**src/rtl/reg_file_32.sv**
```systemverilog
// reg_file_32: 32 x 32-bit MIPS register file, two combinational read ports, one write port.
// Define REGFILE_BYPASS_EN to forward the pending write data to matching read ports.
module reg_file_32 #(
    parameter int DATA_W = 32
) (
    input  logic              clk,
    input  logic              rst_n,
    input  logic [4:0]        rs_addr,
    input  logic [4:0]        rt_addr,
    output logic [DATA_W-1:0] rs_data,
    output logic [DATA_W-1:0] rt_data,
    input  logic              we,
    input  logic [4:0]        wr_addr,
    input  logic [DATA_W-1:0] wr_data
);

    logic [DATA_W-1:0] regs_q [1:31];
    logic [DATA_W-1:0] regs_d [1:31];
    logic [DATA_W-1:0] rd_view [32];
    logic              wr_valid;
    logic              rs_fwd;
    logic              rt_fwd;

    assign wr_valid = we && (wr_addr != 5'd0);

    always_comb begin
        // NOTE: start from the current state so every path assigns regs_d and no latch is inferred.
        regs_d = regs_q;
        if (wr_valid) begin
            regs_d[wr_addr] = wr_data;
        end
    end

    // NOTE: every register is reset, so reads never return X before the first write.
    always_ff @(posedge clk or negedge rst_n) begin
        if (!rst_n) begin
            for (int i = 1; i < 32; i++) begin
                regs_q[i] <= '0;
            end
        end else begin
            regs_q <= regs_d;
        end
    end

    // Full 32-entry view with $0 tied low, so a 5-bit address indexes it without range gaps.
    always_comb begin
        rd_view[0] = '0;
        for (int i = 1; i < 32; i++) begin
            rd_view[i] = regs_q[i];
        end
    end

`ifdef REGFILE_BYPASS_EN
    assign rs_fwd = rst_n && wr_valid && (rs_addr == wr_addr);
    assign rt_fwd = rst_n && wr_valid && (rt_addr == wr_addr);
`else
    assign rs_fwd = 1'b0;
    assign rt_fwd = 1'b0;
`endif

    always_comb begin
        rs_data = rd_view[rs_addr];
        rt_data = rd_view[rt_addr];
        if (rs_fwd) begin
            rs_data = wr_data;
        end
        if (rt_fwd) begin
            rt_data = wr_data;
        end
        if (rs_addr == 5'd0) begin
            rs_data = '0;
        end
        if (rt_addr == 5'd0) begin
            rt_data = '0;
        end
    end

endmodule
```
**config.mk**
```make
export PLATFORM = ihp-sg13g2
export DESIGN_NAME = reg_file_32
export DESIGN_NICKNAME = d
export VERILOG_FILES = /design/src/rtl/reg_file_32.sv
export SDC_FILE = /design/constraint.sdc
export NUM_CORES = 2
export LEC_CHECK = 0
export BUFFER_PORTS_ARGS = -buffer_cell sg13g2_buf_2
export CORE_MARGIN = 20
export CORE_UTILIZATION = 64
export DETAILED_ROUTE_END_ITERATION = 12
export GPL_TIMING_DRIVEN = 0
export PLACE_DENSITY_LB_ADDON = 0.05
export REMOVE_ABC_BUFFERS = 1
export SETUP_SLACK_MARGIN = 0.3
export SLEW_MARGIN = 30
export SYNTH_ARGS = -nofsm -noshare
export SYNTH_HDL_FRONTEND = slang
export SYNTH_SLANG_ARGS = --single-unit
```
**constraint.sdc**
```tcl
create_clock -name clk -period 2.8 [get_ports clk]
set_input_delay 0.28 -clock clk [delete_from_list [all_inputs] [get_ports clk]]
set_output_delay 0.28 -clock clk [all_outputs]
set_load 0.05 [all_outputs]
```
==> impl_metrics.env <==
export IMPL_wl_metal4_um=19280
export IMPL_fin_skew_ps=0
export IMPL_maxCapViolations=0
export IMPL_num_io_pins=114
export IMPL_synth_cell_area_sq_um=101900
export IMPL_rsz0062_at_grt="yes"
export IMPL_nNetsFinal=4199
export IMPL_startpoint_type="primary input"
export IMPL_grt_pass1_wl_um=357300
export IMPL_whs_path_depth=2
export IMPL_drive_gt1_share_pct=11.20
export IMPL_area_delta_synth_final_pct=5.668
export IMPL_stdcell_count=4151
export IMPL_post_place_ws_ps=-1022
export IMPL_final_util_pct=68.70
export IMPL_viasPerCell=8.808
export IMPL_top_usage_layer="Metal2"
export IMPL_grt_usage_pct=16.99
export IMPL_powerDensity_nw_per_um2=408.6
export IMPL_power_total_mw=44.02
export IMPL_hp_class="in -> reg"
export IMPL_dp_hpwl_um=186300
export IMPL_start_util_pct=65.02
export IMPL_cts_inserted_buffers=173
export IMPL_postLayoutCellArea_sq_um=107700
export IMPL_synthCells=3545
export IMPL_die_height_um=439.1
export IMPL_r2r_start="rd_view[986]"
export IMPL_startpoint="rs_addr[2]"
export IMPL_yosys_warnings=1
export IMPL_clk_pin_slew_ps=20
export IMPL_root_buffer="buf_16"
export IMPL_first_pass_iters=5
export IMPL_cp_max_fo=5
export IMPL_peakVddDrop_mv=14.30
export IMPL_tns_ps=0
export IMPL_dr_total_vias=36560
export IMPL_die_x_um=439.1
export IMPL_wl_per_cell_um=62.36
export IMPL_dieArea_sq_um=192800
export IMPL_path_class="in -> out"
export IMPL_rows=104
export IMPL_synth_distinct_cells=28
export IMPL_cts_sinks=992
export IMPL_r2r_end="rd_view[986]"
export IMPL_drt_iter0_markers=3256
export IMPL_outcome="finished with violations"
export IMPL_syn_avg_cell_area_sq_um=28.76
export IMPL_core_area_sq_um=156800
export IMPL_use_metal3_pct=25.97
export IMPL_antenna_found_initial=3
export IMPL_clock_latency_ps=400
export IMPL_worstHoldEndpoint="rd_view[217]"
export IMPL_htree_levels=5
export IMPL_ys_seq_area_share_pct=47.67
export IMPL_min_delay_start="wr_data[25]"
export IMPL_finalSetupViolations=0
export IMPL_cts_tree="done"
export IMPL_wl_metal2_um=128000
export IMPL_metal4_usage_pct=2.214
export IMPL_detail_route_antenna_nets=0
export IMPL_place_area_sq_um=99180
export IMPL_dp_cells=3973
export IMPL_timing_hold_ws_ps=104.4
export IMPL_grtUsagemetal2_pct=41.25
export IMPL_antenna_cells=0
export IMPL_grt_overflow=0
export IMPL_reg2reg_slack_ps=2330
export IMPL_slew_violations=0
export IMPL_place_congestion=0.4698
export IMPL_reg2reg_depth=1
export IMPL_portBuffers=113
export IMPL_clk_path_buf_depth=4
export IMPL_leakage_nw=3988
export IMPL_relSlewSlack_pct=73.68
export IMPL_min_period_ps=2483
export IMPL_taps=0
export IMPL_hold_viol=0
export IMPL_drv_fanout=1
export IMPL_ys_ff_latch=992
export IMPL_grt_pass1_vias=36870
export IMPL_fmax_mhz=402.7
export IMPL_wl_metal3_um=110600
export IMPL_finalCritPeriodShare_pct=88.69
export IMPL_post_route_drc_count=0
export IMPL_grt_max_degree=17
export IMPL_worst_setup_path_end_kind="output port"
export IMPL_tightestPinTransition_ps=659.8
export IMPL_fin_ws_ps=316.6
export IMPL_required_ps=2520
export IMPL_violations="max-fanout violations"
export IMPL_wl_um=258800
export IMPL_largest_reg_flops=992
export IMPL_worstPathArrival_ps=2200
## routing by layer
metal,share of wire (%),vias up
Metal1,-,16130
Metal2,49,18660
Metal3,43,1714
Metal4,7.4,57
Metal5,0.38,-
## cells in the mapped netlist
library cell	n	area, sq um
mux2_1	1168	21190
dfrbpq_1	992	48600
mux4_1	489	18630
a22oi_1	142	1541
nand2_1	135	979.8
buf_1	129	936.2
buf_8	119	2807
buf_16	92	4173
buf_4	80	1161
o21ai_1	54	489.9
buf_2	30	272.2
nor2_2	26	283.0
nor2_1	15	108.9
inv_1	13	70.76
a21oi_1	8	72.58
a221oi_1	8	116.1
nand3_1	6	54.43
nor2b_2	6	76.20
nand2b_1	5	45.36
nor2b_1	5	45.36
nand2_2	4	43.55
nand3b_1	4	50.80
and2_1	3	27.22
nand2b_2	3	43.55
nor4_2	3	65.32
or2_1	3	27.22
nor3_1	2	18.14
or4_1	1	14.52
## cells by family (layout without fill, tap and decap cells)
kind of cell	count (synthesis)	in the layout	synth area share, %
AO/OA/AOI/OAI	212	212	2.177
buffers and inverters	463	1069	9.241
flip-flops	992	992	47.67
AND/OR/NAND/NOR	221	221	1.847
multiplexers	1657	1657	39.06
## worst max-delay path, cell delays in order
cell	delay, ps
buf_2	50
buf_2	170
buf_2	230
buf_1	280
buf_1	260
mux4_1	290
mux2_1	130
a22oi_1	90
nand2_1	210
buf_2	200
## power breakdown
group          total [mW]  internal (mW)  switching [mW]
registers            24.2           22.8            1.45
logic                6.02           3.48            2.54
clock network        13.8           9.20            4.58
total                44.0           35.5            8.56
## layout by cell type, fill, tap and decap left out
cell type and n:
mux2_1 1168, dfrbpq_1 992, buf_1 639, mux4_1 489
buf_2 200, buf_16 177, a22oi_1 142, nand2_1 131
o21ai_1 54, buf_4 35, nor2_2 26, nor2_1 15
inv_1 11, a21oi_1 8, a221oi_1 8, nand2_2 8
nor2b_2 6, nand3_1 6, nor2b_1 5, nand2b_1 5
buf_8 5, nand3b_1 4, and2_1 3, nor4_2 3
or2_1 3, nand2b_2 3, nor3_1 2, inv_4 1
inv_2 1, or4_1 1
## layout make-up
cell class                      count  area (sq um)
Clock buffer                      177          8029
Fill cell                        6206         49080
Inverter                           13         78.02
Multi-Input combinational cell   2090         43950
Sequential cell                   992         48600
Timing Repair Buffer              879          7078
## repair_timing
action,in CTS,in global routing
setup endpoints to repair,64,38
setup buffers,1,0
pin swaps,1,2
resized for setup,133,46
hold buffers,0,0
## worst max-delay path by stage
stage,end,slack (ps),cells past startpoint
after detailed placement,rt_data[7],-1020,12
after floorplan,rd_view[960],570,3
after global routing,rt_data[10],220,13
final,rs_data[3],320,10
after global placement,rd_view[188],-9260,1
after CTS,rt_data[10],310,12
Power figures use the tool's default switching activity.
